The PDK used here is ASAP7 with modified .lib files: the timing, capacitance and power values were changed, while the .lef, .gds and wire RC files are unchanged. All results below are for the modified .lib, and differ from what the original PDK gives.

$ cat config.mk
export PLATFORM = asap7
export DESIGN_NAME = mem_store_buffer
export DESIGN_NICKNAME = d
export VERILOG_FILES = /design/src/rtl/mem_store_buffer.sv
export SDC_FILE = /design/constraint.sdc
export NUM_CORES = 1
export LEC_CHECK = 0
export ABC_AREA = 1
export BUFFER_PORTS_ARGS = -buffer_cell BUFx2_ASAP7_75t_R
export CORE_ASPECT_RATIO = 0.6
export CORE_UTILIZATION = 60
export CORNER = WC
export DETAILED_ROUTE_END_ITERATION = 8
export PLACE_DENSITY_LB_ADDON = 0.3
export SYNTH_ARGS = -nofsm -noshare
export SYNTH_HDL_FRONTEND = slang
export SYNTH_SLANG_ARGS = --single-unit
export WC_NLDM_LIB_FILES = /design/modified/asap7sc7p5t_AO_RVT_SS_nldm_211120.lib /design/modified/asap7sc7p5t_INVBUF_RVT_SS_nldm_220122.lib /design/modified/asap7sc7p5t_OA_RVT_SS_nldm_211120.lib /design/modified/asap7sc7p5t_SIMPLE_RVT_SS_nldm_211120.lib /design/modified/asap7sc7p5t_SEQ_RVT_SS_nldm_220123.lib
$ cat constraint.sdc
# times in ps, capacitances in fF
create_clock -name i_clk -period 490 [get_ports i_clk]
set_clock_uncertainty 20 [all_clocks]
set_input_delay 98 -clock i_clk [delete_from_list [all_inputs] [get_ports i_clk]]
set_output_delay 98 -clock i_clk [all_outputs]
set_load 10 [all_outputs]
$ cat src/rtl/mem_store_buffer.sv
// In-order store buffer between the EX/MEM pipeline register and data memory.
// Latency: a retired store reaches the memory port no earlier than the next cycle; loads pass through combinationally.
// Backpressure: o_stall holds the pipeline on a load/store address conflict, a store into a full buffer, or a fence with entries pending.
//
// Ports:
//   i_clk, i_reset_n          clock, asynchronous active-low reset
//   i_memAddr, i_writeData    byte address and store data from EX/MEM
//   i_ctrlMEM[4:0]            {memRead, memWrite, size[1:0], sign} from EX/MEM
//   i_drainReq                fence/ecall: hold the pipeline until the buffer is empty
//   o_memAddr, o_writeData    data memory address / write data
//   o_ctrlMEM[4:0]            {memRead, memWrite, size[1:0], sign} to data memory
//   o_stall, o_empty          pipeline hold, buffer empty
//   o_stallCycles, o_storesDrained   saturating statistics (only when SB_STATS_EN is defined)
//
// Optional feature macro: SB_STATS_EN adds the two statistics counters and their ports.
module mem_store_buffer #(
    parameter int DEPTH = 4
) (
    input  logic        i_clk,
    input  logic        i_reset_n,
    input  logic [31:0] i_memAddr,
    input  logic [31:0] i_writeData,
    input  logic [4:0]  i_ctrlMEM,
    input  logic        i_drainReq,
    output logic [31:0] o_memAddr,
    output logic [31:0] o_writeData,
    output logic [4:0]  o_ctrlMEM,
    output logic        o_stall,
    output logic        o_empty
`ifdef SB_STATS_EN
    ,
    output logic [31:0] o_stallCycles,
    output logic [31:0] o_storesDrained
`endif
);

    localparam int             PW     = (DEPTH > 1) ? $clog2(DEPTH) : 1;
    localparam logic [PW:0]    C_FULL = (PW + 1)'(DEPTH);

    // Entry storage and queue pointers
    logic [31:0]   r_addr [DEPTH];
    logic [31:0]   r_data [DEPTH];
    logic [1:0]    r_size [DEPTH];
    logic [PW-1:0] r_head;
    logic [PW-1:0] r_tail;
    logic [PW:0]   r_count;

    logic             w_load;
    logic             w_store;
    logic             w_full;
    logic             w_nonEmpty;
    logic [DEPTH-1:0] w_hit;
    logic             w_conflict;
    logic             w_issueLoad;
    logic             w_drain;
    logic             w_enq;

    // A request with both memRead and memWrite set is handled as a load.
    assign w_load     = i_ctrlMEM[4];
    assign w_store    = i_ctrlMEM[3] & ~i_ctrlMEM[4];
    assign w_full     = (r_count == C_FULL);
    assign w_nonEmpty = (r_count != '0);

    // An entry is live when its distance from head (mod DEPTH) is below count;
    // only live entries can cause a word-address conflict.
    always_comb begin
        w_hit = '0;
        for (int i = 0; i < DEPTH; i++) begin
            w_hit[i] = ({1'b0, PW'(i) - r_head} < r_count) &&
                       (r_addr[i][31:2] == i_memAddr[31:2]);
        end
    end

    assign w_conflict  = w_load & (|w_hit);
    assign w_issueLoad = w_load & ~w_conflict;
    assign w_drain     = ~w_issueLoad & w_nonEmpty;

    assign o_stall = w_conflict | (w_store & w_full) | (i_drainReq & w_nonEmpty);
    assign o_empty = ~w_nonEmpty;

    // A stalled store is presented again next cycle, so it is only captured
    // in a cycle that the pipeline actually advances.
    assign w_enq = w_store & ~w_full & ~o_stall;

    // Memory port mux: a non-conflicting load owns the port, otherwise the head drains.
    always_comb begin
        o_memAddr   = '0;
        o_writeData = '0;
        o_ctrlMEM   = '0;
        if (!i_reset_n) begin
            o_ctrlMEM = '0;
        end else if (w_issueLoad) begin
            o_memAddr = i_memAddr;
            o_ctrlMEM = {1'b1, 1'b0, i_ctrlMEM[2:0]};
        end else if (w_drain) begin
            o_memAddr   = r_addr[r_head];
            o_writeData = r_data[r_head];
            o_ctrlMEM   = {1'b0, 1'b1, r_size[r_head], 1'b0};
        end
    end

    always_ff @(posedge i_clk or negedge i_reset_n) begin
        if (!i_reset_n) begin
            r_head  <= '0;
            r_tail  <= '0;
            r_count <= '0;
        end else begin
            if (w_drain) begin
                r_head <= r_head + 1'b1;
            end
            if (w_enq) begin
                r_tail <= r_tail + 1'b1;
            end
            case ({w_enq, w_drain})
                2'b10:   r_count <= r_count + 1'b1;
                2'b01:   r_count <= r_count - 1'b1;
                default: r_count <= r_count;
            endcase
        end
    end

    // Payload needs no reset: validity is defined entirely by head/count.
    always_ff @(posedge i_clk) begin
        if (w_enq) begin
            r_addr[r_tail] <= i_memAddr;
            r_data[r_tail] <= i_writeData;
            r_size[r_tail] <= i_ctrlMEM[2:1];
        end
    end

`ifdef SB_STATS_EN
    logic [31:0] r_stallCycles;
    logic [31:0] r_storesDrained;

    always_ff @(posedge i_clk or negedge i_reset_n) begin
        if (!i_reset_n) begin
            r_stallCycles   <= '0;
            r_storesDrained <= '0;
        end else begin
            if (o_stall && (r_stallCycles != '1)) begin
                r_stallCycles <= r_stallCycles + 1'b1;
            end
            if (w_drain && (r_storesDrained != '1)) begin
                r_storesDrained <= r_storesDrained + 1'b1;
            end
        end
    end

    assign o_stallCycles   = r_stallCycles;
    assign o_storesDrained = r_storesDrained;
`endif

`ifndef SYNTHESIS
    a_noReadWrite: assert property (@(posedge i_clk) disable iff (!i_reset_n)
        !(i_ctrlMEM[4] && i_ctrlMEM[3]));
`endif

endmodule

$ cat asap7_excerpts/config.mk
# Some lines of asap7/config.mk
# A value set with ?= is a default, which the design's own settings replace.
export DONT_USE_CELLS          = *x1p*_ASAP7* *xp*_ASAP7*
export DONT_USE_CELLS          += SDF* ICG*
export IO_PLACER_H             ?= M4
export IO_PLACER_V             ?= M5
export MIN_ROUTING_LAYER       ?= M2
export MIN_CLK_ROUTING_LAYER   ?= M4
export MAX_ROUTING_LAYER       ?= M7
$ cat asap7_excerpts/tech.lef
# Some lines of asap7/lef/asap7_tech_1x_201209.lef
LAYER M2
  TYPE ROUTING ;
  DIRECTION HORIZONTAL ;
  WIDTH 0.018 ;
  PITCH 0.045 0.036 ;
END M2
LAYER M3
  TYPE ROUTING ;
  DIRECTION VERTICAL ;
  PITCH 0.036 ;
  WIDTH 0.018 ;
END M3
LAYER M4
  TYPE ROUTING ;
  DIRECTION HORIZONTAL ;
  PITCH 0.048 ;
  WIDTH 0.024 ;
END M4
LAYER M5
  TYPE ROUTING ;
  DIRECTION VERTICAL ;
  PITCH 0.048 ;
  WIDTH 0.024 ;
END M5
LAYER M6
  TYPE ROUTING ;
  DIRECTION HORIZONTAL ;
  PITCH 0.064 ;
  WIDTH 0.032 ;
END M6
LAYER M7
  TYPE ROUTING ;
  DIRECTION VERTICAL ;
  PITCH 0.064 ;
  WIDTH 0.032 ;
  TYPE ROUTING ;
  DIRECTION VERTICAL ;
END M7
# Some lines of asap7/lef/asap7sc7p5t_28_R_1x_220121a.lef
SITE asap7sc7p5t
  CLASS CORE ;
  SIZE 0.054 BY 0.270 ;
END asap7sc7p5t
$ cat asap7_excerpts/setRC.tcl
# Some lines of asap7/setRC.tcl
# kohm/um and fF/um, for estimates until the routed wires are extracted.
set_layer_rc -layer M2 -resistance 4.62311E-02 -capacitance 1.84542E-01
set_layer_rc -layer M3 -resistance 3.63251E-02 -capacitance 1.53955E-01
set_layer_rc -layer M4 -resistance 2.03083E-02 -capacitance 1.89434E-01
set_layer_rc -layer M5 -resistance 1.93005E-02 -capacitance 1.71593E-01
set_layer_rc -layer M6 -resistance 1.18619E-02 -capacitance 1.76146E-01
set_layer_rc -layer M7 -resistance 1.25311E-02 -capacitance 1.47030E-01
set_wire_rc -signal -resistance 3.23151E-02 -capacitance 1.73323E-01
set_wire_rc -clock -resistance 5.13971E-02 -capacitance 1.44549E-01
$ cat asap7_excerpts/modified/cells.lib
/* Modified .lib (not the original ASAP7 values) */
/* Excerpt of the modified library that the flow read. It holds, for a selection of cell families,
   the type with the most instances after synthesis (run 1). It also covers part of the worst setup
   path after layout (run 1). Delay tables are given for some arcs of that path, cut to the rows and
   columns near its slews and loads. Where several tables fit an arc's edges, the slowest sets its
   delay; tables that set no delay on this path are left out. The other tables are samples, cut to
   their first index points. Units and nominal conditions, the same in each file, are given once.
   Other cells, attributes and tables are omitted. */
/* /design/modified/asap7sc7p5t_AO_RVT_SS_nldm_211120.lib (modified) */
library (asap7sc7p5t_AO_RVT_SS_nldm_211120) {
  delay_model : table_lookup;
  capacitive_load_unit (1,ff);
  leakage_power_unit : "1pW";
  time_unit : "1ps";
  voltage_unit : "1V";
  nom_voltage : 0.63;
  lu_table_template (delay_template_7x7_x1) {
    variable_1 : input_net_transition;
    variable_2 : total_output_net_capacitance;
  }
  cell (AO21x1_ASAP7_75t_R) {
    area : 0.08748;
    leakage_power () {
      value : 829.696;
    }
    pin (Y) {
      direction : output;
      function : "(A1 * A2) + (B)";
      timing () {
        related_pin : "A1";
        timing_sense : positive_unate;
        timing_type : combinational;
        cell_rise (delay_template_7x7_x1) {
          index_1 ("5, 10, 20");
          index_2 ("0.72, 1.44, 2.88");
          values ( \
            "19.6243, 23.8002, 31.4939", \
            "20.6286, 24.807, 32.4995", \
            "22.5709, 26.722, 34.4171" \
          );
        }
      }
    }
    pin (A1) {
      direction : input;
      capacitance : 0.463055;
    }
    pin (A2) {
      direction : input;
      capacitance : 0.475427;
    }
    pin (B) {
      direction : input;
      capacitance : 0.476227;
    }
  }
}
/* /design/modified/asap7sc7p5t_INVBUF_RVT_SS_nldm_220122.lib (modified) */
library (asap7sc7p5t_INVBUF_RVT_SS_nldm_211120) {
  lu_table_template (delay_template_7x7_x1) {
    variable_1 : input_net_transition;
    variable_2 : total_output_net_capacitance;
  }
  cell (BUFx2_ASAP7_75t_R) {
    area : 0.0729;
    leakage_power () {
      value : 1150.4;
    }
    pin (Y) {
      direction : output;
      function : "A";
    }
    pin (A) {
      direction : input;
      capacitance : 0.440655;
    }
  }
  cell (BUFx6f_ASAP7_75t_R) {
    area : 0.1458;
    pin (Y) {
      direction : output;
      function : "A";
      timing () {
        related_pin : "A";
        timing_sense : positive_unate;
        timing_type : combinational;
        cell_fall (delay_template_7x7_x1) {
          index_1 ("5, 10, 20, 40");
          index_2 ("2.88, 5.76, 11.52");
          values ( \
            "16.6386, 19.0398, 23.0391", \
            "17.9808, 20.3366, 24.301", \
            "20.4538, 22.8567, 26.8651", \
            "25.339, 27.7583, 31.7457" \
          );
        }
      }
    }
    pin (A) {
      direction : input;
      capacitance : 0.973739;
    }
  }
  cell (INVx1_ASAP7_75t_R) {
    area : 0.04374;
    leakage_power () {
      value : 431.366;
    }
    pin (Y) {
      direction : output;
      function : "!A";
    }
    pin (A) {
      direction : input;
      capacitance : 0.520889;
    }
  }
  cell (INVx2_ASAP7_75t_R) {
    area : 0.05832;
    pin (Y) {
      direction : output;
      function : "!A";
      timing () {
        related_pin : "A";
        timing_sense : negative_unate;
        timing_type : combinational;
        cell_rise (delay_template_7x7_x1) {
          index_1 ("20, 40");
          index_2 ("1.44, 2.88");
          values ( \
            "12.4098, 16.6743", \
            "16.4293, 22.3969" \
          );
        }
      }
    }
    pin (A) {
      direction : input;
      capacitance : 0.998424;
    }
  }
}
/* /design/modified/asap7sc7p5t_OA_RVT_SS_nldm_211120.lib (modified) */
library (asap7sc7p5t_OA_RVT_SS_nldm_211120) {
  lu_table_template (delay_template_7x7_x1) {
    variable_1 : input_net_transition;
    variable_2 : total_output_net_capacitance;
  }
  power_lut_template (power_template_7x7_x1) {
    variable_1 : input_transition_time;
    variable_2 : total_output_net_capacitance;
  }
  cell (OA21x2_ASAP7_75t_R) {
    area : 0.10206;
    leakage_power () {
      value : 1821.85;
    }
    pin (Y) {
      direction : output;
      function : "(A1 * B) + (A2 * B)";
      timing () {
        related_pin : "B";
        timing_sense : positive_unate;
        timing_type : combinational;
        when : "(A1 * !A2)";
        cell_fall (delay_template_7x7_x1) {
          index_1 ("40, 80");
          index_2 ("1.44, 2.88, 5.76");
          values ( \
            "29.1083, 32.6445, 38.7531", \
            "37.0723, 40.8221, 47.0494" \
          );
        }
      }
      internal_power () {
        related_pin : "B";
        when : "(!A1 * A2)";
        rise_power (power_template_7x7_x1) {
          index_1 ("5, 10, 20");
          index_2 ("1.44, 2.88");
          values ( \
            "0.137654, 0.143701", \
            "0.135728, 0.141562", \
            "0.132475, 0.137758" \
          );
        }
      }
    }
    pin (A1) {
      direction : input;
      capacitance : 0.410404;
    }
    pin (A2) {
      direction : input;
      capacitance : 0.434339;
    }
    pin (B) {
      direction : input;
      capacitance : 0.425286;
    }
  }
}
/* /design/modified/asap7sc7p5t_SIMPLE_RVT_SS_nldm_211120.lib (modified) */
library (asap7sc7p5t_SIMPLE_RVT_SS_nldm_211120) {
  lu_table_template (delay_template_7x7_x1) {
    variable_1 : input_net_transition;
    variable_2 : total_output_net_capacitance;
  }
  power_lut_template (power_template_7x7_x1) {
    variable_1 : input_transition_time;
    variable_2 : total_output_net_capacitance;
  }
  cell (AND2x2_ASAP7_75t_R) {
    area : 0.08748;
    leakage_power () {
      value : 1016.31;
    }
    pin (Y) {
      direction : output;
      function : "(A * B)";
    }
    pin (A) {
      direction : input;
      capacitance : 0.465396;
    }
    pin (B) {
      direction : input;
      capacitance : 0.510004;
    }
  }
  cell (AND2x4_ASAP7_75t_R) {
    area : 0.1458;
    pin (Y) {
      direction : output;
      function : "(A * B)";
      timing () {
        related_pin : "A";
        timing_sense : positive_unate;
        timing_type : combinational;
        cell_fall (delay_template_7x7_x1) {
          index_1 ("10, 20");
          index_2 ("2.88, 5.76, 11.52");
          values ( \
            "19.3708, 22.3628, 27.4408", \
            "21.6426, 24.6273, 29.7087" \
          );
        }
      }
    }
    pin (A) {
      direction : input;
      capacitance : 0.990926;
    }
    pin (B) {
      direction : input;
      capacitance : 0.951468;
    }
  }
  cell (NAND2x1_ASAP7_75t_R) {
    area : 0.08748;
    leakage_power () {
      value : 622.139;
    }
    pin (Y) {
      direction : output;
      function : "(!A) + (!B)";
      timing () {
        related_pin : "B";
        timing_sense : negative_unate;
        timing_type : combinational;
        cell_rise (delay_template_7x7_x1) {
          index_1 ("10, 20");
          index_2 ("0.72, 1.44, 2.88");
          values ( \
            "10.052, 13.6176, 20.4213", \
            "12.6346, 16.0702, 22.9442" \
          );
        }
      }
    }
    pin (A) {
      direction : input;
      capacitance : 0.860156;
    }
    pin (B) {
      direction : input;
      capacitance : 0.859733;
    }
  }
  cell (NOR2x1_ASAP7_75t_R) {
    area : 0.08748;
    leakage_power () {
      value : 703.316;
    }
    pin (Y) {
      direction : output;
      function : "(!A * !B)";
      timing () {
        related_pin : "A";
        timing_sense : negative_unate;
        timing_type : combinational;
        cell_fall (delay_template_7x7_x1) {
          index_1 ("20, 40, 80");
          index_2 ("0.72, 1.44");
          values ( \
            "9.92131, 12.0373", \
            "13.4855, 16.1566", \
            "18.5719, 22.162" \
          );
        }
      }
      internal_power () {
        related_pin : "B";
        rise_power (power_template_7x7_x1) {
          index_1 ("5, 10");
          index_2 ("0.72, 1.44");
          values ( \
            "0.14325, 0.145335", \
            "0.13941, 0.14191" \
          );
        }
      }
    }
    pin (A) {
      direction : input;
      capacitance : 0.836782;
    }
    pin (B) {
      direction : input;
      capacitance : 0.850532;
    }
  }
  cell (OR2x2_ASAP7_75t_R) {
    area : 0.08748;
    leakage_power () {
      value : 974.927;
    }
    pin (Y) {
      direction : output;
      function : "(A) + (B)";
      timing () {
        related_pin : "A";
        timing_sense : positive_unate;
        timing_type : combinational;
        cell_rise (delay_template_7x7_x1) {
          index_1 ("5, 10, 20");
          index_2 ("1.44, 2.88");
          values ( \
            "13.7824, 16.5859", \
            "14.7774, 17.5782", \
            "16.6625, 19.4561" \
          );
        }
      }
    }
    pin (A) {
      direction : input;
      capacitance : 0.482495;
    }
    pin (B) {
      direction : input;
      capacitance : 0.496557;
    }
  }
  cell (TIEHIx1_ASAP7_75t_R) {
    area : 0.04374;
    leakage_power () {
      value : 0.575545;
    }
    pin (H) {
      direction : output;
      function : "1";
    }
  }
  cell (XOR2x2_ASAP7_75t_R) {
    area : 0.16038;
    leakage_power () {
      value : 1184.95;
    }
    pin (Y) {
      direction : output;
      function : "(A * !B) + (!A * B)";
      timing () {
        related_pin : "A";
        timing_sense : positive_unate;
        timing_type : combinational;
        when : "!B";
        cell_rise (delay_template_7x7_x1) {
          index_1 ("5, 10");
          index_2 ("1.44, 2.88");
          values ( \
            "30.1288, 35.6977", \
            "31.4573, 37.0143" \
          );
        }
      }
    }
    pin (A) {
      direction : input;
      capacitance : 0.771002;
    }
    pin (B) {
      direction : input;
      capacitance : 0.820052;
    }
  }
}
/* /design/modified/asap7sc7p5t_SEQ_RVT_SS_nldm_220123.lib (modified) */
library (asap7sc7p5t_SEQ_RVT_SS_nldm_220123) {
  lu_table_template (delay_template_7x7) {
    variable_1 : input_net_transition;
    variable_2 : total_output_net_capacitance;
  }
  power_lut_template (passive_power_template_7x1) {
    variable_1 : input_transition_time;
  }
  cell (DFFHQNx1_ASAP7_75t_R) {
    area : 0.2916;
    leakage_power () {
      value : 1605.6;
    }
    pin (QN) {
      direction : output;
      function : "IQN";
      timing () {
        related_pin : "CLK";
        timing_sense : non_unate;
        timing_type : rising_edge;
        cell_fall (delay_template_7x7) {
          index_1 ("5, 10, 20, 40");
          index_2 ("0.72, 1.44, 2.88");
          values ( \
            "42.0554, 47.1234, 55.1009", \
            "43.1613, 48.2267, 56.2122", \
            "45.3687, 50.4341, 58.4138", \
            "49.536, 54.599, 62.5805" \
          );
        }
      }
    }
    pin (CLK) {
      direction : input;
      capacitance : 0.339445;
      internal_power () {
        when : "(!D * !QN)";
        fall_power (passive_power_template_7x1) {
          index_1 ("5, 10, 20");
          values ( \
            "0.297859, 0.296471, 0.293767" \
          );
        }
      }
    }
    pin (D) {
      direction : input;
      capacitance : 0.398792;
    }
    ff (IQN,IQNN) {
      clocked_on : "CLK";
      next_state : "!D";
    }
  }
}
Results with the modified .lib:
Use of the excerpt's cells after synthesis (run 1)
{"cell": "NOR2x1", "count": 1110, "area_um2": 97.103}
{"cell": "INVx1", "count": 285, "area_um2": 12.466}
{"cell": "DFFHQNx1", "count": 264, "area_um2": 76.982}
{"cell": "OA21x2", "count": 164, "area_um2": 16.738}
{"cell": "AO21x1", "count": 137, "area_um2": 11.985}
{"cell": "BUFx2", "count": 126, "area_um2": 9.185}
{"cell": "NAND2x1", "count": 66, "area_um2": 5.774}
{"cell": "AND2x2", "count": 43, "area_um2": 3.762}
{"cell": "BUFx6f", "count": 34, "area_um2": 4.957}
{"cell": "OR2x2", "count": 8, "area_um2": 0.700}
{"cell": "XOR2x2", "count": 3, "area_um2": 0.481}
{"cell": "INVx2", "count": 2, "area_um2": 0.117}
{"cell": "TIEHIx1", "count": 1, "area_um2": 0.044}
{"cell": "other types (19)", "count": 290, "area_um2": 41.990}
{"cell": "total", "count": 2533, "area_um2": 282.283}

Slew, load and delay along the final worst setup path (run 1)
Loads are pin plus wire capacitance. Wire resistance can move a delay away from a plain table lookup.
{"block": "layout_launch", "path_type": "register to output", "launch_clock_arrival_ps": 78.8}
{"cell": "DFFHQNx1", "pins": "CLK->QN", "edges": "rise->fall", "input_wire_delay_ps": 0.0, "input_transition_ps": 14.5, "output_load_fF": 2.75, "cell_delay_ps": 56.4}
{"cell": "INVx2", "pins": "A->Y", "edges": "fall->rise", "input_wire_delay_ps": 0.2, "input_transition_ps": 33.1, "output_load_fF": 1.77, "cell_delay_ps": 16.2}
{"cell": "NOR2x1", "pins": "B->Y", "edges": "rise->fall", "input_wire_delay_ps": 0.1, "input_transition_ps": 18.8, "output_load_fF": 0.91, "cell_delay_ps": 9.1}
{"cell": "NOR2x1", "pins": "A->Y", "edges": "fall->rise", "input_wire_delay_ps": 0.1, "input_transition_ps": 12.7, "output_load_fF": 1.09, "cell_delay_ps": 10.6}
{"cell": "NOR2x1", "pins": "B->Y", "edges": "rise->fall", "input_wire_delay_ps": 0.1, "input_transition_ps": 13.0, "output_load_fF": 1.74, "cell_delay_ps": 10.2}
{"cell": "NAND2x1", "pins": "B->Y", "edges": "fall->rise", "input_wire_delay_ps": 0.5, "input_transition_ps": 14.6, "output_load_fF": 2.74, "cell_delay_ps": 20.6}
{"cell": "NOR2x1", "pins": "A->Y", "edges": "rise->fall", "input_wire_delay_ps": 0.7, "input_transition_ps": 35.9, "output_load_fF": 0.97, "cell_delay_ps": 13.6}
{"cell": "NAND2x1", "pins": "A->Y", "edges": "fall->rise", "input_wire_delay_ps": 0.1, "input_transition_ps": 12.9, "output_load_fF": 1.71, "cell_delay_ps": 17.4}
{"cell": "NOR3x1", "pins": "B->Y", "edges": "rise->fall", "input_wire_delay_ps": 0.3, "input_transition_ps": 25.0, "output_load_fF": 0.96, "cell_delay_ps": 12.8}
{"cell": "NOR2x1", "pins": "A->Y", "edges": "fall->rise", "input_wire_delay_ps": 0.1, "input_transition_ps": 13.9, "output_load_fF": 1.75, "cell_delay_ps": 13.2}
{"cell": "NAND2x1", "pins": "A->Y", "edges": "rise->fall", "input_wire_delay_ps": 0.2, "input_transition_ps": 18.4, "output_load_fF": 1.94, "cell_delay_ps": 14.2}
{"cell": "NOR2x1", "pins": "B->Y", "edges": "fall->rise", "input_wire_delay_ps": 0.2, "input_transition_ps": 17.3, "output_load_fF": 2.01, "cell_delay_ps": 13.7}
{"cell": "NOR2x1", "pins": "B->Y", "edges": "rise->fall", "input_wire_delay_ps": 0.2, "input_transition_ps": 20.9, "output_load_fF": 1.70, "cell_delay_ps": 11.9}
{"cell": "AND2x4", "pins": "A->Y", "edges": "fall->fall", "input_wire_delay_ps": 0.1, "input_transition_ps": 16.6, "output_load_fF": 7.14, "cell_delay_ps": 24.6}
{"cell": "BUFx12f", "pins": "A->Y", "edges": "fall->fall", "input_wire_delay_ps": 1.4, "input_transition_ps": 17.9, "output_load_fF": 23.88, "cell_delay_ps": 21.6}
{"cell": "OA21x2", "pins": "B->Y", "edges": "fall->fall", "input_wire_delay_ps": 15.3, "input_transition_ps": 51.3, "output_load_fF": 1.52, "cell_delay_ps": 31.5}
{"cell": "BUFx6f", "pins": "A->Y", "edges": "fall->fall", "input_wire_delay_ps": 0.3, "input_transition_ps": 14.2, "output_load_fF": 10.43, "cell_delay_ps": 23.8}
{"block": "layout_path_end", "arrival_time_ps": 421.5, "t_required_ps": 372.0, "path_slack_ps": -49.5}

Results with the modified .lib:
==> results.md, run 1 <==
* Final RePlAce weighted congestion at 0.651
* First-pass GRT wire length at 9.82 mm
* MaxCap Viol Count at 0
* Die X at 30.0 µm
* WP data required at 372 ps
* Initial Util at 61.3%
* Share of the synthesized area in the top cell type at 34.4%
* Detail Placement HPWL at 4.45 mm
* CTS Buffer Depth at 3
* Cts hold-fix bufs at 0
* Post-Synthesis Mean Instance Area at 0.111 µm²
* Via count at 20.5k
* Seq/Total Area, Yosys at 28.2%
* CP Max Fanout at 32
* Die ar. at 564 µm²
* Critical Path End Type: primary output
* Power Density at 9800 nW/µm²
* CP Launch Type: register
* VDD IR max at 4400 µV
* Core area at 461 µm²
* Global Route Usage Sum at 13.7%
* Area grow syn2layout at 12.8%
* Largest net degree at the start of global routing at 87
* Final ANT Viol Nets at 0
* Drt first pass iters at 3
* Yosys warnings at 1
* Vias in the first global route at 18.9k
* Cell area after synthesis at 282 µm²
* Final setup viols at 68
* Final WS setup at -49.5 ps
* Critical path class: reg -> out
* Share of layout cells above drive strength 1 at 26.6%
* Flops & latches, synth at 271
* Die span in y at 18.8 µm
* Port bufs at 142
* LEAKAGE at 2180 nW
* Final instance area at 319 µm²
* Max Freq at 1850 MHz
* I/O Pins at 143
* CTS root buf: BUFx8
* Setup WS pre-CTS at -51.5 ps
* CTS tree: built
* Power, Total at 3.12 mW
* FFs w/ async S/R, synth at 2.58%
* Worst skew pair latency at 82 ps
* Synth area leader: NOR2x1
* NumNets Final at 2827
* # rows at 61
* Fin crit share at 110%
* Diode count at 0
* CTS Buf Count at 16
* HP Class: in -> async
* GR Overflow Total at 0
* Placed cell areas at 302 µm²
* Relative slew margins at 32.9%
* Failing checks: negative setup slack
* Synth cell types at 32
* Sink Count at 271
* Top_reg_cell synth: DFFHQNx1
* Htree depth at 1
* Main area contributors after synthesis: NOR2x1 (34%), DFFHQNx1 (27%), NOR3x1 (8.4%)
* Crit path arrival time at 421 ps
* DRC at 0
* RSZ-0062 raised after global routing: yes
* Synthesized instance count at 2533
* Clock slew seen by the registers of the worst setup and hold paths at 16 ps
* Status: finished with violations
* DR WL/cell at 2.20 µm
* Final Hold Vio Count at 0
* Slew of the pin with the lowest slew margin at 215 ps
* Number of DRC markers in iteration 0 at 271
* Pins Over Slew Limit at 0
* Tmin final at 539 ps
* DR vias/cell at 7.02
* Routed WL at 6.42 mm
* Setup TNS at -2589 ps
-- synth_stat cells, types with 7 or more instances --
cell type / count
BUFx3: 15
NOR2x1: 1110
BUFx4f: 19
DFFHQNx1: 264
OR2x2: 8
BUFx6f: 34
AND2x2: 43
NOR2x2: 9
NAND2x1: 66
DFFASRHQNx1: 7
NOR3x1: 148
AO21x1: 137
OA21x2: 164
INVx3: 28
BUFx2: 126
INVx1: 285
OAI22x1: 34
-- cell families (layout without fill, tap and decap cells) --
family	after synthesis	after routing	share of synthesized area (%)
simple gates	1401	1401	47.7
buf+inv	511	737	11.5
compound gates	345	345	12.4
flops	271	271	28.2
xor+xnor	4	4	0.227
other cells	1	7	0.0155
-- state kept, by name, indices dropped and copies added, names as in the netlist --
name / flops
r_tail: 2
r_size: 8
r_count: 3
r_head: 2
r_data: 128
r_addr: 128
-- power breakdown --
group	switching (mW)	internal (mW)	total, mW
clock network	0.156	0.168	0.325
registers	0.158	0.679	0.838
logic	1.14	0.816	1.96
-- worst paths after layout --
kind,startpoint,to,slack [ps],depth (start not counted)
max,r_addr[3][12]$_DFFE_PP_,o_writeData[30],-49,16
min,i_reset_n,r_tail[0]$_DFFE_PN0P_,7,1
max reg2reg,r_addr[3][12]$_DFFE_PP_,r_addr[1][23]$_DFFE_PP_,83,17
min reg2reg,r_data[3][5]$_DFFE_PP_,r_data[3][5]$_DFFE_PP_,35,3
max in group asynchronous,i_reset_n,r_count[2]$_DFFE_PN0P_,426,1
min in group i_clk,i_writeData[24],r_data[2][24]$_DFFE_PP_,24,3
-- metrics by stage --
step	hold slack, ps	std cells	util (%)
after floorplan	33.2	2539	-
after global placement	34.7	2855	65.6
after detailed placement	34.8	2855	65.6
after CTS	5.28	2902	68.7
after global routing	2.07	2918	69.1
final	6.92	2918	69.1
-- cell usage in the layout (no fill, tap or decap), types with 14 or more instances in the layout --
cell      Yosys  layout
AND2x2       43      42
AO21x1      137     137
BUFx16f       0      14
BUFx2       126      75
BUFx3        15     201
BUFx6f       34     112
DFFHQNx1    264     264
INVx1       285     239
INVx2         2      47
INVx5         0      29
NAND2x1      66      65
NOR2x1     1110    1105
NOR2x2        9      14
NOR3x1      148     148
OA21x2      164     164
OAI22x1      34      34
-- worst max-delay path, stage by stage, from the launching register on --
cell and delay, ps:
DFFHQNx1 56, INVx2 16, NOR2x1 9, NOR2x1 11, NOR2x1 10, NAND2x1 21
NOR2x1 14, NAND2x1 17, NOR3x1 13, NOR2x1 13, NAND2x1 14, NOR2x1 14
NOR2x1 12, AND2x4 25, BUFx12f 22, OA21x2 31, BUFx6f 24
-- layer usage --
metal  vias to the layer above  share of wire, %  routed length [µm]  track usage [%]
M1                        8076                 -                   -                -
M2                       10900                37                2380             33.1
M3                        1353                47                2990             27.4
M4                         153                13                 864             3.69
M5                           6               2.9                 186             2.33
M6                           0             0.031                   2                0
M7                           -                 0                   0                0
-- cell type report --
| type | count | area [µm²] |
|---|---|---|
| clock buffer | 23 | 5.93 |
| clock inverter | 5 | 0.335 |
| fill | 2437 | 142 |
| inverter | 317 | 16.5 |
| multi-input combinational | 1750 | 171 |
| sequential | 271 | 79.6 |
| tap | 153 | 4.46 |
| tie | 7 | 0.306 |
| timing repair buffer | 392 | 40.8 |
-- what timing repair did --
action | 4_1_cts | 5_1_grt
setup buffers | 19 | 16
endpoints found under the setup margin | 69 | 69
pin swaps | 8 | 14
resized for setup | 250 | 24
Note: power is estimated with default switching activity, not from simulation.
==> run 2: changes to the inputs <==
PLACE_DENSITY = 0.81   (was unset)
PLACE_DENSITY_LB_ADDON = unset   (was 0.3)
Results with the modified .lib:
==> results.md, run 2 (same netlist as run 1, synthesis figures left out) <==
* Clock power share at 10.5%
* CTS root buf: BUFx8
* Crit path arrival time at 413 ps
* CP Buf/Inv Count at 5
* DR WL/cell at 2.15 µm
* Diode count at 0
* CTS Buffer Depth at 3
* LEAKAGE at 2180 nW
* Fin crit share at 108%
* WP data required at 372 ps
* Port bufs at 142
* Leading cell type in the layout, fill and taps excluded: NOR2x1
* Critical Path End Type: primary output
* Setup WS pre-CTS at -42.6 ps
* Switching Power at 1.45 mW
* Fillcell total at 2411
* Relative slew margins at 36.0%
* Max incr delay on CP at 69 ps
* Final WS setup at -40.9 ps
* Drt first pass iters at 4
* Register area at 79.6 µm²
* Most frequent cells in the layout: NOR2x1 (1109), DFFHQNx1 (264), INVx1 (220), BUFx3 (214), OA21x2 (164)
* Power, Total at 3.12 mW
* Detail Placement HPWL at 4.38 mm
* Crit path cell chain: BUFx3 -> AND2x2 -> OAI21x1 -> INVx1 -> NOR3x1 -> NOR2x1 -> NAND2x1 -> NOR2x1 -> NOR2x1 -> AND2x4 -> INVx8 -> BUFx3 -> OAI22x1 -> BUFx6f
* Die span in y at 18.8 µm
* DRT M2 WL at 2.40 mm
* Sink Count at 271
* M4 wire len at 835 µm
* Initial Util at 61.3%
* Comb power frac at 62.5%
* Routed WL at 6.28 mm
* I/O Pins at 143
* Final Hold Vio Count at 0
* Max Freq at 1880 MHz
* DRC at 0
* Pins Over Slew Limit at 0
* Setup TNS at -2461 ps
* Tmin final at 531 ps
* First-pass GRT wire length at 9.71 mm
* CTS tree: built
* CTS Buf Count at 16
* Largest net degree at the start of global routing at 71
* Final ANT Viol Nets at 0
* Most used cell, CP: NOR2x1
* Die X at 30.0 µm
* Net Sw Frac at 46.5%
* Worst skew pair latency at 81 ps
* Area grow syn2layout at 13.0%
* Failing checks: negative setup slack
* Post-Route Utilization at 69.2%
* Final RePlAce weighted congestion at 0.628
* MaxCap Viol Count at 0
* Largest regs: r_addr: 128 flops, r_data: 128 flops, r_size: 8 flops
* Clock slew seen by the registers of the worst setup and hold paths at 16 ps
* RSZ-0062 raised after global routing: yes
* CP Max Fanout at 8
* Status: finished with violations
* Die ar. at 564 µm²
* # rows at 61
* Final setup viols at 69
* Internal power at 1.67 mW
* Final instance area at 319 µm²
* CP Launch Type: register
* Core area at 461 µm²
* GR Overflow Total at 0
* Register share of total power at 27.0%
* Number of DRC markers in iteration 0 at 294
* DR vias/cell at 6.97
* Via count at 20.4k
* NumNets Final at 2837
* Global Route Usage Sum at 13.4%
* Placed cell areas at 303 µm²
* VDD IR max at 5260 µV
* CP delay by family, top: simple AND/OR/NAND/NOR gates
* Share of layout cells above drive strength 1 at 27.4%
* Vias in the first global route at 18.9k
* Critical path class: reg -> out
* Cts hold-fix bufs at 0
* Slowest-stage cell, CP: DFFASRHQNx1
* M3 wire len at 2.86 mm
* Htree depth at 1
* Slew of the pin with the lowest slew margin at 205 ps
* HP Class: in -> async
* Area of the multi-input gates at 170 µm²
* Power Density at 9780 nW/µm²
## run 2: cell count changes in the layout (fill, tap and decap cells not counted), moves of 4 or more
cell / previous run / this run
INVx2: 47 / 67
BUFx12f: 8 / 4
BUFx3: 201 / 214
NOR2x2: 14 / 10
INVx1: 239 / 220
NOR2x1: 1105 / 1109
## run 2: power groups by stage
stage | combinational, mW | clock [mW] | sequential, mW
CTS | 1.92 | 0.329 | 0.835
global route | 2.05 | 0.345 | 0.857
finish | 1.95 | 0.328 | 0.842
floorplan | 1.59 | 0 | 0.814
global placement | 1.82 | 0 | 0.834
detailed placement | 1.85 | 0 | 0.840
## run 2: path summary, 6_finish.rpt
path,startpoint,endpoint,cells after the start,slack [ps]
setup reg to reg,r_head[1]$_DFFE_PN0P_,r_addr[1][22]$_DFFE_PP_,14,67
max in group asynchronous,i_reset_n,r_count[1]$_DFFE_PN0P_,1,427
hold reg to reg,r_data[2][1]$_DFFE_PP_,r_data[2][1]$_DFFE_PP_,3,35
setup / recovery,r_head[1]$_DFFE_PN0P_,o_memAddr[27],14,-41
hold / removal,i_reset_n,r_tail[1]$_DFFE_PN0P_,1,5
min in group i_clk,i_writeData[14],r_data[2][14]$_DFFE_PP_,3,23
## run 2: repair_timing
action,4_1_cts,5_1_grt
endpoints found under the setup margin,69,69
gates cloned,0,0
pin swaps,9,4
endpoints found under the hold margin,0,0
gates resized for setup,234,41
setup buffers,9,21
## run 2: through the flow
stage               hold WS (ps)  std cells
global route               0.527       2928
global placement            34.4       2870
detailed placement          34.7       2870
finish                      5.26       2928
CTS                         4.38       2907
floorplan                   33.2       2539
## run 2: worst register-to-register path, stage by stage (launching register included)
cell and delay [ps]:
DFFASRHQNx1 69, BUFx3 28, AND2x2 19, OAI21x1 16
INVx1 16, NOR3x1 10, NOR2x1 13, BUFx3 20
BUFx3 18, AOI21x1 24, NOR3x2 23, NAND2x2 26
BUFx6f 40, NOR3x1 53, NOR2x1 10
## run 2: final cells by class
cell class                 count  area share, %
tap                          153           1.40
timing repair buffer         402           12.9
inverter                     317           5.24
tie                            7         0.0960
clock inverter                 5          0.105
multi-input combinational   1750           53.4
sequential                   271           25.0
clock buffer                  23           1.89
## run 2: per-layer routing
layer | up-vias | global-route usage, % | share of wire, %
M1 | 8096 | - | -
M2 | 10800 | 33.0 | 38
M3 | 1302 | 26.4 | 45
M4 | 155 | 3.71 | 13
M5 | 2 | 2.38 | 3.0
M6 | 0 | 0 | 0
M7 | - | 0 | 0
==> run 3: changes to the inputs <==
CELL_PAD_IN_SITES_DETAIL_PLACEMENT = 1   (was unset)
CELL_PAD_IN_SITES_GLOBAL_PLACEMENT = 1   (was unset)
CORE_UTILIZATION = 43   (was 60)
PLACE_DENSITY = unset   (was 0.81)
PLACE_DENSITY_LB_ADDON = 0.1   (was unset)
clock period = 480 ps   (was 490 ps; I/O delays follow)
Results with the modified .lib:
==> results.md, run 3 (same netlist as run 1, synthesis figures left out) <==
* Share of layout cells above drive strength 1 at 27.1%
* Routed WL at 7.50 mm
* Diode count at 0
* Final ANT Viol Nets at 0
* MaxCap Viol Count at 0
* Global Route Usage Sum at 11.6%
* Net Sw Frac at 46.7%
* RSZ-0062 raised after global routing: yes
* Final WS setup at -59.5 ps
* VDD IR max at 3390 µV
* Comb power frac at 62.4%
* Grt M4 use at 1.99%
* CTS Buffer Depth at 3
* Pins Over Slew Limit at 0
* First-pass GRT wire length at 11.1 mm
* Failing checks: negative setup slack
* Die ar. at 766 µm²
* GRT busiest layer: M2
* Final setup viols at 69
* Core area at 651 µm²
* CTS root buf: BUFx8
* Grt M2 use at 30.7%
* CP Max Fanout at 6
* Leading cell type in the layout, fill and taps excluded: NOR2x1
* Power Density at 10000 nW/µm²
* Crit path arrival time at 423 ps
* Tmin final at 539 ps
* Sink Count at 271
* LEAKAGE at 2240 nW
* Power, Total at 3.25 mW
* DR vias/cell at 6.99
* Clock power share at 11.4%
* CP Launch Type: register
* Detail Placement HPWL at 5.33 mm
* WP data required at 364 ps
* NumNets Final at 2859
* Relative slew margins at 48.7%
* Worst skew pair latency at 84 ps
* HP Class: in -> async
* Fin crit share at 112%
* Most frequent cells in the layout: NOR2x1 (1102), DFFHQNx1 (264), INVx1 (251), BUFx3 (211), OA21x2 (164)
* Critical path class: reg -> out
* Register share of total power at 26.2%
* Final Hold Vio Count at 0
* Via count at 20.8k
* Final RePlAce weighted congestion at 0.581
* Max Freq at 1850 MHz
* Htree depth at 1
* Register-to-Register Path Depth at 15
* Post-Route Utilization at 49.7%
* Area of the multi-input gates at 171 µm²
* Number of DRC markers in iteration 0 at 204
* Clock slew seen by the registers of the worst setup and hold paths at 15 ps
* # rows at 73
* Initial Util at 43.3%
* Slowest-stage cell, CP: DFFHQNx1
* Area grow syn2layout at 14.7%
* Fillcell total at 4656
* DR WL/cell at 2.52 µm
* GR Overflow Total at 0
* Vias in the first global route at 19.9k
* Most used cell, CP: NOR2x1
* Internal power at 1.73 mW
* Critical Path End Type: primary output
* CTS tree: built
* Port bufs at 142
* CTS Buf Count at 18
* Die span in y at 21.8 µm
* Max incr delay on CP at 48 ps
* M3 Usage GRT at 22.0%
* Drt first pass iters at 4
* Die X at 35.1 µm
* Largest regs: r_addr: 128 flops, r_data: 128 flops, r_size: 8 flops
* Status: finished with violations
* Register area at 79.6 µm²
* DRC at 0
* Slew of the pin with the lowest slew margin at 164 ps
* Switching Power at 1.52 mW
* Largest net degree at the start of global routing at 73
* Crit path cell chain: BUFx3 -> NOR2x1 -> NOR2x1 -> NOR2x1 -> NAND2x1 -> NOR2x1 -> NAND2x1 -> NOR3x1 -> NOR2x1 -> NAND2x1 -> NOR2x1 -> NOR2x1 -> AND2x6 -> INVx5 -> BUFx3 -> OAI22x1 -> BUFx6f
* I/O Pins at 143
run 3: repair_timing:
item,4_1_cts,5_1_grt
gates cloned,1,1
hold buffers,1,0
setup endpoints to repair,69,70
pin swaps,12,8
setup buffers,11,7
resized for setup,230,22
endpoints found under the hold margin,3,0
run 3: power groups by stage:
stage	Combinational, mW	Sequential, mW	Clock (mW)
2_1_floorplan	1.63	0.832	0
3_3_place_gp	1.93	0.851	0
3_5_place_dp	1.95	0.855	0
4_1_cts	2.03	0.850	0.374
5_1_grt	2.14	0.869	0.391
6_report	2.03	0.851	0.369
run 3: routing by layer:
layer | share of wire (%) | routed length [µm] | vias to the layer above
M6 | 0 | 0 | 0
M2 | 46 | 3470 | 11700
M4 | 7.2 | 543 | 140
M5 | 2.4 | 181 | 0
M3 | 44 | 3310 | 862
M7 | 0 | 0 | -
M1 | - | - | 8141
run 3: final timing paths:
| check | end | from | slack [ps] |
|---|---|---|---|
| min reg2reg | r_data[2][16]$_DFFE_PP_ | r_data[2][16]$_DFFE_PP_ | 35 |
| min | r_head[0]$_DFFE_PN0P_ | i_reset_n | 15 |
| max in group asynchronous | r_tail[0]$_DFFE_PN0P_ | i_reset_n | 378 |
| max reg2reg | r_data[1][7]$_DFFE_PP_ | r_head[1]$_DFFE_PN0P_ | 71 |
| min in group i_clk | r_data[2][25]$_DFFE_PP_ | i_writeData[25] | 19 |
| max | o_memAddr[5] | r_addr[3][15]$_DFFE_PP_ | -59 |
run 3: metrics by stage:
stage / TNS [ps] / instances / cell area [µm²] / worst slack (ps) / hold slack (ps)
2_1_floorplan: -79.7 / 2539 / 289 / -2.86 / 33.2
3_3_place_gp: -3843 / 2929 / 308 / -63.7 / 34.6
3_5_place_dp: -3919 / 2929 / 308 / -66.0 / 35.0
4_1_cts: -3570 / 2973 / 322 / -61.7 / 10.5
5_1_grt: -4754 / 2981 / 324 / -76.6 / 9.73
6_report: -3607 / 2981 / 324 / -59.5 / 15.1
run 3: area by class of cell:
type	instances	area share (%)
inverter	317	5.13
multi-input combinational	1750	52.7
tap	183	1.65
clock buffer	24	2.04
tie	7	0.0946
sequential	271	24.6
timing repair buffer	421	13.5
clock inverter	7	0.239
timing repair inverter	1	0.0315
run 3: worst max-delay path, delay by kind of cell, from the launching register on:
kind,cells,cell delay [ps]
simple gates,12,174
flops,1,48
buf+inv,4,91
compound gates,1,20
